### config.mk
export PLATFORM = asap7
export DESIGN_NAME = cos_phase_driver
export DESIGN_NICKNAME = d
export VERILOG_FILES = /design/src/rtl/taylor_pkg.sv /design/src/rtl/cos_quadrant_fold.sv /design/src/rtl/cos_phase_driver.sv
export SDC_FILE = /design/constraint.sdc
export NUM_CORES = 1
export LEC_CHECK = 0
export ABC_AREA = 1
export BUFFER_PORTS_ARGS = -buffer_cell BUFx4_ASAP7_75t_R
export CAP_MARGIN = 20
export CORE_UTILIZATION = 45
export CORNER = TC
export DETAILED_ROUTE_END_ITERATION = 8
export GPL_TIMING_DRIVEN = 0
export PLACE_DENSITY = 0.69
export SETUP_SLACK_MARGIN = 10.0
export SLEW_MARGIN = 10
export SYNTH_ARGS = -nofsm -noshare
export SYNTH_HDL_FRONTEND = slang
export SYNTH_HIERARCHICAL = 1
export SYNTH_MINIMUM_KEEP_SIZE = 0
export SYNTH_SLANG_ARGS = --single-unit
### constraint.sdc
# times in ps, capacitances in fF
create_clock -name clock -period 2140 [get_ports clock]
set_input_delay 428 -clock clock [delete_from_list [all_inputs] [get_ports clock]]
set_output_delay 428 -clock clock [all_outputs]
set_load 3 [all_outputs]
### src/rtl/taylor_pkg.sv
// taylor_pkg: shared constants and FSM state type for the cosine request driver
package taylor_pkg;
  localparam int W = 24;
  localparam int FXP_SHIFT = 23;
  localparam int FXP_ONE = 8388608;
  localparam logic [W-1:0] HALF_PI_Q23 = 24'd13176795;
  localparam logic [W-1:0] NEG_THRESH = 24'hC00000;
  typedef enum logic [2:0] {
    S_IDLE,
    S_PREP,
    S_LAUNCH,
    S_GUARD,
    S_WAIT,
    S_RELEASE,
    S_RESP
  } state_e;
endpackage

### src/rtl/cos_quadrant_fold.sv
// cos_quadrant_fold: folds a full-turn phase into quadrant 0 and sign-corrects the core result
//   phase_i  full-circle phase, 2^W = one turn
//   sign_o   1 when the cosine of phase_i is negative
//   r_o      folded residue, 0..2^(W-2)
//   sign_i   latched sign for the result being converted
//   result_i raw core output
//   cos_o    signed Q2.23 cosine
module cos_quadrant_fold
  import taylor_pkg::*;
#(
  parameter int WD = taylor_pkg::W
) (
  input  logic [WD-1:0] phase_i,
  output logic          sign_o,
  output logic [WD-2:0] r_o,
  input  logic          sign_i,
  input  logic [WD-1:0] result_i,
  output logic [WD:0]   cos_o
);
  localparam logic [WD-2:0] QV = {1'b1, {(WD-2){1'b0}}};
  localparam logic [WD-1:0] NEG = {2'b11, {(WD-2){1'b0}}};
  logic [WD-1:0] mag;
  assign sign_o = phase_i[WD-1] ^ phase_i[WD-2];
  // odd quadrants mirror the residue so the angle runs back down toward 0
  assign r_o = phase_i[WD-2] ? QV - {1'b0, phase_i[WD-3:0]} : {1'b0, phase_i[WD-3:0]};
  // series overshoot just past pi/2 comes back as a small negative number
  assign mag = (result_i >= NEG) ? '0 : result_i;
  assign cos_o = sign_i ? -{1'b0, mag} : {1'b0, mag};
endmodule

### src/rtl/cos_phase_driver.sv
// cos_phase_driver: runs the Taylor cosine core for one phase request at a time
//   req_*   phase request handshake (req_ready high only in IDLE)
//   core_*  start/angle to the core, ready/result back from it
//   resp_*  signed cosine response handshake, resp_err flags a core timeout
module cos_phase_driver
  import taylor_pkg::*;
#(
  parameter int WD = taylor_pkg::W,
  parameter int TIMEOUT = 16,
  parameter logic [WD-1:0] HALF_PI = taylor_pkg::HALF_PI_Q23
) (
  input  logic          clock,
  input  logic          reset,
  input  logic          req_valid,
  output logic          req_ready,
  input  logic [WD-1:0] req_phase,
  output logic          core_start,
  output logic [WD-1:0] core_angle,
  input  logic          core_ready,
  input  logic [WD-1:0] core_result,
  output logic          resp_valid,
  input  logic          resp_ready,
  output logic [WD:0]   resp_cos,
  output logic          resp_err
);
  localparam int CW = $clog2(TIMEOUT + 1);
  state_e state_q, state_d;
  logic [CW-1:0] cnt_q, cnt_d;
  logic sign_q, sign_d, err_q, err_d, f_sign;
  logic [WD-2:0] rp_q, rp_d, f_r;
  logic [WD-1:0] angle_q, angle_d;
  logic [WD:0] cos_q, cos_d, f_cos;
  logic [2*WD-2:0] prod;
  cos_quadrant_fold #(.WD(WD)) u_fold (
    .phase_i (req_phase),
    .sign_o  (f_sign),
    .r_o     (f_r),
    .sign_i  (sign_q),
    .result_i(core_result),
    .cos_o   (f_cos)
  );
  // r' spans 0..2^(W-2), so >> (W-2) scales it to 0..pi/2
  assign prod = {{WD{1'b0}}, rp_q} * {{(WD-1){1'b0}}, HALF_PI};
  always_comb begin
    state_d = state_q;
    cnt_d = cnt_q;
    sign_d = sign_q;
    rp_d = rp_q;
    angle_d = angle_q;
    cos_d = cos_q;
    err_d = err_q;
    case (state_q)
      S_IDLE: if (req_valid) begin
        state_d = S_PREP;
        sign_d = f_sign;
        rp_d = f_r;
      end
      S_PREP: begin
        angle_d = WD'(prod >> (WD - 2));
        state_d = S_LAUNCH;
      end
      S_LAUNCH: state_d = S_GUARD;
      // core_ready here may still be left over from the previous operation
      S_GUARD: begin
        cnt_d = '0;
        state_d = S_WAIT;
      end
      S_WAIT: if (core_ready) begin
        cos_d = f_cos;
        err_d = 1'b0;
        state_d = S_RELEASE;
      end else if (cnt_q == CW'(TIMEOUT)) begin
        cos_d = '0;
        err_d = 1'b1;
        state_d = S_RESP;
      end else begin
        cnt_d = cnt_q + 1'b1;
      end
      S_RELEASE: state_d = S_RESP;
      S_RESP: state_d = resp_ready ? S_IDLE : S_RESP;
      default: state_d = S_IDLE;
    endcase
  end
  always_ff @(posedge clock) begin
    if (reset) begin
      state_q <= S_IDLE;
      cnt_q <= '0;
      sign_q <= 1'b0;
      rp_q <= '0;
      angle_q <= '0;
      cos_q <= '0;
      err_q <= 1'b0;
    end else begin
      state_q <= state_d;
      cnt_q <= cnt_d;
      sign_q <= sign_d;
      rp_q <= rp_d;
      angle_q <= angle_d;
      cos_q <= cos_d;
      err_q <= err_d;
    end
  end
  // LAUNCH and RELEASE are never adjacent, so start is never high twice in a row
  assign core_start = (state_q == S_LAUNCH) || (state_q == S_RELEASE);
  assign req_ready = state_q == S_IDLE;
  assign resp_valid = state_q == S_RESP;
  assign core_angle = angle_q;
  assign resp_cos = cos_q;
  assign resp_err = err_q;
endmodule

# --- Word-level counts from Yosys, hierarchy flattened ---
# Index checks and enable logic that the tools add are counted.
classes:
  addsub: 3
  mul: 1
  order_cmp: 1
  n_eq_ne: 11
  n_mux: 15
  n_bitwise: 1
  reduce_logical: 8
op_table:
  columns: ["operator", "n"]
  rows:
  - ["$mux 25", 3]
  - ["$mul 23x24->46 const B", 1]
  - ["$neg 24->25", 1]
  - ["$ge 24x24->1 const B", 1]
  - ["$mux 24", 1]
  - ["$mux 23", 1]
  - ["$sub 23x22->23 const A", 1]
  - ["$pmux 3 s7", 1]
  - ["$mux 3", 4]
  - ["$mux 5", 2]
  - ["$pmux 5 s2", 1]
  - ["$eq 3x3->1 const B", 3]
  - ["$eq 3x2->1 const B", 2]
  - ["$ne 2x2->1 const B", 3]
  - ["$reduce_and 2->1", 3]
  - ["$add 5x1->5 const B", 1]
  - ["$eq 5x5->1 const B", 1]
  - ["$reduce_bool 2->1", 2]
  - ["$eq 3x1->1 const B", 1]
  - ["$logic_not 3->1", 1]
  - ["$ne 3x3->1 const B", 1]
  - ["$reduce_and 3->1", 1]
  - ["$mux 1", 2]
  - ["$logic_or 1x1->1", 1]
  - ["$xor 1x1->1", 1]
totals:
  regBits: 82
  input_bits: 53
  out_inout_bits: 53
  word_cells: 47

# --- Logic depth before layout (Yosys ltp) ---
# Gate-level depths: netlist of the first run.
logic_depth:
  word_depth: 5
  depth_mapped: 30
  mapped_depth_nobuf: 29

# --- Cells and area by module ---
# Netlist of the first run, hierarchy kept.
by_module_without_submodules:
  columns: ["module", "n_inst", "cells_each", "area_per_inst_um2", "seq_area_each_um2"]
  rows:
  - ["cos_phase_driver", 1, 1754, 197.996, 23.911]
  - ["cos_quadrant_fold", 1, 232, 25.048, 0.000]

# --- Worst setup path before layout of the first run ---
# No wires, ideal clock.
synth_timing:
  path_kind: "register -> register"
  from: "register rp_q[15]"
  to: "register angle_q[14] (netlist: core_angle[14])"
  setup_time_ps: 18.1
  arrival_ps: 884.6
  t_required_ps: 2121.9
  slack_ps: 1237.3
  path_stages_with_launch: 21
  n_path_buf: 0
  period_less_slack_ps: 902.7
  path_cell_list: "DFFHQNx1 -> FAx1 -> XOR2x2 -> XOR2x2 -> FAx1 -> INVx1 -> FAx1 -> INVx1 -> FAx1 -> FAx1 -> FAx1 -> XOR2x2 -> AND2x2 -> AND3x1 -> AND2x2 -> INVx1 -> AOI21x1 -> OAI21x1 -> NAND2x1 -> XOR2x2 -> OA21x2"
synth_between:
  elab_chain_len: 1
synth_rtl:
  columns: ["element", "line", "rtl"]
  rows:
  - ["start: declaration", "cos_phase_driver.sv:30", "logic [WD-2:0] rp_q, rp_d, f_r;"]
  - ["start signal: assignment", "cos_phase_driver.sv:97", "rp_q <= rp_d;"]
  - ["$mul 23x24->46", "cos_phase_driver.sv:43", "assign prod = {{WD{1'b0}}, rp_q} * {{(WD-1){1'b0}}, HALF_PI};"]
  - ["end signal: assignment", "cos_phase_driver.sv:98", "angle_q <= angle_d;"]
  - ["end: declaration", "cos_phase_driver.sv:31", "logic [WD-1:0] angle_q, angle_d;"]
# No other way between the ends.
# A chain may end at the register's enable or synchronous reset.

# --- Final worst setup path of the first run ---
# Same ends and word-level chain as after synthesis.

==> results of run 1 <==
-- routing by layer --
layer / track usage (%) / vias to the layer above / part of all wire, %
M1: - / 6078 / -
M2: 23.05 / 8664 / 39
M3: 19.25 / 741 / 50
M4: 2.297 / 53 / 9.7
M5: 1.441 / 2 / 1.2
M6: 0 / 0 / 0.022
M7: 0 / - / 0
-- critical path, cell delays in order (launching register included) --
cell and delay, ps:
DFFHQNx1_ASAP7_75t_R 98, FAx1_ASAP7_75t_R 195, XOR2x2_ASAP7_75t_R 64, XOR2x2_ASAP7_75t_R 31, FAx1_ASAP7_75t_R 40, INVx1_ASAP7_75t_R 21
FAx1_ASAP7_75t_R 43, INVx1_ASAP7_75t_R 20, FAx1_ASAP7_75t_R 84, FAx1_ASAP7_75t_R 87, FAx1_ASAP7_75t_R 79, XOR2x2_ASAP7_75t_R 56
AND2x2_ASAP7_75t_R 24, AND3x1_ASAP7_75t_R 29, AND2x2_ASAP7_75t_R 22, INVx1_ASAP7_75t_R 9, AOI21x1_ASAP7_75t_R 19, OAI21x1_ASAP7_75t_R 20
NAND2x1_ASAP7_75t_R 15, XOR2x2_ASAP7_75t_R 25, OA21x2_ASAP7_75t_R 21
-- state kept, by name, summed over array words and instances, names as in the netlist --
signal      flops
cnt_q           5
core_angle     24
resp_cos       25
resp_err        1
rp_q           23
sign_q          1
state_q         3
-- per-stage QoR --
stage / hold slack [ps] / cells / area (um2)
final: 66.18 / 2269 / 241.1
after global routing: 69.23 / 2269 / 241.1
after CTS: 66.59 / 2269 / 241.1
after detailed placement: 66.16 / 2254 / 238.4
after global placement: 66.52 / 2254 / 238.4
after floorplan: 64.41 / 1986 / 223.0
-- cells by family after synthesis --
logic type      Yosys count
xor+xnor                261
compound gates          439
fa+ha+maj               158
flops                    82
buf+inv                 457
simple gates            589
-- cell usage after synthesis, drive strengths merged --
cell type  count
OAI21         75
OR2           12
AO221          5
AO22          31
INV          394
OR4            4
NOR2         185
AOI22          2
NAND2        134
BUF           63
XOR2         221
AOI21        111
AND4           5
DFFHQN        82
AO32           7
AND3          59
MAJ            7
OA211         30
OAI22          3
AND2         155
OR3            8
AOI221         1
FA           151
XNOR2         40
OA22           1
AOI211         3
NAND3         13
NOR3          14
OA21          45
AO21         125
-- worst paths after layout --
kind / to / slack (ps) / cells past startpoint
setup / recovery: core_angle[14] / 1123 / 20
hold / removal: core_angle[18] / 66 / 2
setup reg to reg: core_angle[14] / 1123 / 20
hold reg to reg: core_angle[18] / 66 / 2
-- cell type report --
| cell class | instances | area share, % |
|---|---|---|
| Clock buffer | 13 | 1.034 |
| Timing Repair Buffer | 104 | 4.402 |
| Buffer | 63 | 2.116 |
| Clock inverter | 2 | 0.07256 |
| Tap cell | 164 | 1.983 |
| Sequential cell | 82 | 9.917 |
| Multi-Input combinational cell | 1447 | 73.19 |
| Inverter | 394 | 7.281 |
==> out/metrics.cfg, run 1 <==
[route]
first_pass_iters=4
drt-wirelength-per-cell_um=1.975
dr_wl_m4_um=434
wl_m3_um=2227
drt_m2_wl_um=1761
drt-total-wl_um=4481
remaining_drc_errors=0
drt_first_iter_violations=321
avgViaCountPerCell=6.848
via_count=15540
final_antenna_net_count=0

[sta]
finalHoldViolCount=0
postLayoutSetupSlackWorst_ps=1123
timing.setup.tns_ps=0
max-slew-margin-rel_pct=28.83
fin_crit_sh_pct=47.52
final_period_minus_worst_setup_slack_ps=1017
max_clock_freq_ghz=0.9834
final-setup-viol-count=0
rsz0062_at_grt=false
finClkSkew_ps=4.324
slew_violations=0
worst-slew-pin-transition_ps=227.8

[synthesis]
synth_compound_area_share_pct=21.50
yosys.cell_types.count=43
synth_top_area_cell=XOR2x2_ASAP7_75t_R
yosys.area_share.xor_xnor_pct=18.81
synth_adder_area_share_pct=14.23
synth_simple_gate_area_share_pct=24.58
synth_seq_cells=82
yosys_synthesis_warning_count=33
postSynthCellCount=1986
synthesis.area_um2=223.0
synth.top_cell.area_share_pct=15.53
postSynthNetCount=2190
largest_family_of_logic_cells_by_synthesized_area=simple AND/OR/NAND/NOR gates
post_synth.cell_area_avg_um2=0.1123
synth_sequential_area_ratio_pct=10.72
synth_area_leaders=XOR2x2_ASAP7_75t_R, FAx1_ASAP7_75t_R, DFFHQNx1_ASAP7_75t_R, INVx1_ASAP7_75t_R, NOR2x1_ASAP7_75t_R

[worst_setup_path]
worst_setup_start_kind=flop
end_kind=flop
timing.critical_path.from=rp_q[15]
critical_path_required_ps=2187
worst_r2r_start=rp_q[15]
criticalPathCategory=reg -> reg
worstPathArrival_ps=1064
critical_path_peak_fanout=8

[cells_and_area]
post_route_cells_drive_above_1_share_pct=34.20
layout_common_cells=INVx1_ASAP7_75t_R, XOR2x2_ASAP7_75t_R, NOR2x1_ASAP7_75t_R
n_fill_cell=2555
antenna_cells=0
multi_input_gate_area_in_the_final_layout_um2=176.5
layout.cells.most_common=INVx1_ASAP7_75t_R
finish.utilization_pct=49.07
register_area_um2=23.91
design.final.nets=2305
flow.area_growth_from_synthesis_pct=8.099

[floorplan]
die_height_um=24.26
rows=82
initial_core_util_pct=45.39
die_x_um=24.26
fp.coreArea_um2=491.4
die_area_um2=588.7
num_io_pins=106

[outcome]
status=complete, no violations

[grt]
grt_pass1_vias=14460
grt_util_all_layers_pct=9.490
grt_first_pass_wirelength_um=7216
globalRouteOverflowTotal=0
grt_start_max_net_pins=14

[hold_path]
hold_start=core_angle[18]
hp-class=reg -> reg

[clock_network]
clock_tree.root_cell=BUFx8_ASAP7_75t_R
path_clk_slew_ps=18
cts_tree=done
clkSinkCount=82
cts.repair.resized=0
setup_fix_bufs_post_cts=0
cts-buffers-inserted=9
clock_latency_on_the_worst_skew_pair_ps=60
cts_hold_buf=0
h-tree-depth=3
cts.path.max_buffers=2

[place]
finalWeightedCongestion=0.6254
post-dp-hpwl_um=4024
place.port_buffers=104
pre_cts_slack_ps=1123

[run]
timing.max_cap.violations=0

Power of run 1 is left out: the tool's default activity adds up to more than one toggle a clock period on the data nets, which glitch-free logic cannot reach.
==> run 2: changes to the inputs <==
==> constraint.sdc (replaced) <==
# times in ps, capacitances in fF
create_clock -name clock -period 1045 [get_ports clock]
set_input_delay 209 -clock clock [delete_from_list [all_inputs] [get_ports clock]]
set_output_delay 209 -clock clock [all_outputs]
set_load 3 [all_outputs]
==> out/metrics.cfg, run 2 (synthesis results as in run 1) <==
[clock_network]
cts.path.max_buffers=2  ; unchanged
cts-buffers-inserted=9  ; unchanged
cts.repair.resized=0  ; unchanged
clock_tree.root_cell=BUFx8_ASAP7_75t_R  ; unchanged
cts_tree=done  ; unchanged
h-tree-depth=3  ; unchanged
path_clk_slew_ps=18  ; about the same
clkSinkCount=82  ; unchanged
cts_hold_buf=0  ; unchanged
setup_fix_bufs_post_cts=0  ; unchanged
clock_latency_on_the_worst_skew_pair_ps=60  ; about the same

[floorplan]
num_io_pins=106  ; unchanged
die_area_um2=588.7  ; unchanged
initial_core_util_pct=45.39  ; unchanged
fp.coreArea_um2=491.4  ; unchanged
rows=82  ; unchanged
die_x_um=24.26  ; unchanged
die_height_um=24.26  ; unchanged

[route]
drt-wirelength-per-cell_um=1.970  ; was 1.975 um
via_count=15550  ; was 15540
first_pass_iters=4  ; unchanged
drt_first_iter_violations=358  ; was 321
drt-total-wl_um=4475  ; was 4481 um
avgViaCountPerCell=6.847  ; was 6.848
remaining_drc_errors=0  ; unchanged
final_antenna_net_count=0  ; unchanged

[sta]
timing.setup.tns_ps=0  ; unchanged
holdWs_ps=66.18  ; about the same
finClkSkew_ps=4.050  ; was 4.324 ps
slew_violations=0  ; unchanged
final-setup-viol-count=0  ; unchanged
max_clock_freq_ghz=1.022  ; was 0.9834 GHz
worst-slew-pin-transition_ps=138.2  ; was 227.8 ps
rsz0062_at_grt=false  ; unchanged
fin_crit_sh_pct=93.60  ; was 47.52%
max-slew-margin-rel_pct=56.81  ; was 28.83%
finalHoldViolCount=0  ; unchanged
final_period_minus_worst_setup_slack_ps=978.2  ; was 1017 ps

[grt]
grt_pass1_vias=14460  ; unchanged
globalRouteOverflowTotal=0  ; unchanged
grt_start_max_net_pins=14  ; unchanged
grt_first_pass_wirelength_um=7216  ; unchanged
grt_util_all_layers_pct=9.490  ; unchanged

[worst_setup_path]
worstPathArrival_ps=1025  ; was 1064 ps
criticalPathCategory=reg -> reg  ; unchanged
crit_path_top_delay_cell=FAx1_ASAP7_75t_R  ; unchanged
crit_path_cell_trace=BUFx2 > INVx1 > FAx1 > INVx1 > AO21x1 > FAx1 > INVx1 > FAx1 > INVx1 > FAx1 > INVx1 > FAx1 > INVx1 > FAx1 > XOR2x2 > AND3x1 > AND2x2 > INVx1 > AOI21x1 > OAI21x1 > NAND2x1 > XOR2x2 > OA21x2  ; was FAx1 > XOR2x2 > XOR2x2 > FAx1 > INVx1 > FAx1 > INVx1 > FAx1 > FAx1 > FAx1 > XOR2x2 > AND2x2 > AND3x1 > AND2x2 > INVx1 > AOI21x1 > OAI21x1 > NAND2x1 > XOR2x2 > OA21x2
timing.critical_path.buf_inv=8  ; was 3
critical_path_required_ps=1092  ; was 2187 ps
critical_path_peak_fanout=10  ; was 8
critical-path-top-delay-family=adder cells  ; unchanged
cpPeakStageDelay_ps=118  ; was 195 ps
end_kind=flop  ; unchanged
critPathMostFrequentCell=INVx1_ASAP7_75t_R  ; was FAx1_ASAP7_75t_R
worst_setup_start_kind=flop  ; unchanged

[place]
placed_area_um2=238.4  ; unchanged
finalWeightedCongestion=0.6254  ; unchanged
post-dp-hpwl_um=4024  ; unchanged
place.port_buffers=104  ; unchanged

[cells_and_area]
layout.cells.most_common=INVx1_ASAP7_75t_R  ; unchanged
flow.area_growth_from_synthesis_pct=8.177  ; was 8.099%
largest_reg_flops=25  ; unchanged
layout_common_cells=INVx1_ASAP7_75t_R, XOR2x2_ASAP7_75t_R, NOR2x1_ASAP7_75t_R  ; unchanged
antenna_cells=0  ; unchanged
register_area_um2=23.91  ; unchanged
design.final.nets=2307  ; was 2305
n_fill_cell=2554  ; was 2555
finalInstanceArea_um2=241.3  ; was 241.1 um2
finish.utilization_pct=49.10  ; was 49.07%
post_route_cells_drive_above_1_share_pct=34.27  ; was 34.20%
multi_input_gate_area_in_the_final_layout_um2=176.5  ; unchanged

[hold_path]
hp-class=reg -> reg  ; unchanged

[run]
timing.max_cap.violations=0  ; unchanged

[outcome]
status=complete, no violations  ; unchanged

## run 2: layout make-up
| class | count | share of cell area (%) |
|---|---|---|
| Multi-Input combinational cell | 1447 | 73.14 |
| Sequential cell | 82 | 9.910 |
| Inverter | 394 | 7.275 |
| Timing Repair Buffer | 106 | 4.472 |
| Buffer | 63 | 2.115 |
| Tap cell | 164 | 1.982 |
| Clock buffer | 13 | 1.033 |
| Clock inverter | 2 | 0.07251 |
## run 2: worst paths after layout
kind	startpoint	to	slack, ps	depth (start not counted)
max	rp_q[17]	core_angle[14]	67	23
min	core_angle[18]	core_angle[18]	66	2
max reg2reg	rp_q[17]	core_angle[14]	67	23
min reg2reg	core_angle[18]	core_angle[18]	66	2
## run 2: per-stage QoR
stage / cells / setup slack, ps
6_report: 2271 / 66.84
5_1_grt: 2271 / 27.89
4_1_cts: 2269 / 32.47
3_5_place_dp: 2254 / 27.94
3_3_place_gp: 2254 / 31.64
2_1_floorplan: 1986 / 142.3
## run 2: worst register-to-register path, stage delays in order, from the launching register on
cell	delay (ps)
DFFHQNx1_ASAP7_75t_R	67
BUFx2_ASAP7_75t_R	48
INVx1_ASAP7_75t_R	35
FAx1_ASAP7_75t_R	118
INVx1_ASAP7_75t_R	57
AO21x1_ASAP7_75t_R	36
FAx1_ASAP7_75t_R	43
INVx1_ASAP7_75t_R	20
FAx1_ASAP7_75t_R	45
INVx1_ASAP7_75t_R	21
FAx1_ASAP7_75t_R	40
INVx1_ASAP7_75t_R	20
FAx1_ASAP7_75t_R	69
INVx1_ASAP7_75t_R	19
FAx1_ASAP7_75t_R	94
XOR2x2_ASAP7_75t_R	65
AND3x1_ASAP7_75t_R	37
AND2x2_ASAP7_75t_R	23
INVx1_ASAP7_75t_R	9
AOI21x1_ASAP7_75t_R	19
OAI21x1_ASAP7_75t_R	20
NAND2x1_ASAP7_75t_R	16
XOR2x2_ASAP7_75t_R	25
OA21x2_ASAP7_75t_R	21
## run 2: metal layers
layer / wire, um / vias to the layer above / track usage, %
M1: - / 6081 / -
M4: 404 / 52 / 2.297
M7: 0 / - / 0
M2: 1781 / 8702 / 23.05
M6: 0 / 0 / 0
M5: 56 / 0 / 1.441
M3: 2233 / 714 / 19.25
Power of run 2 is left out for the same reason.
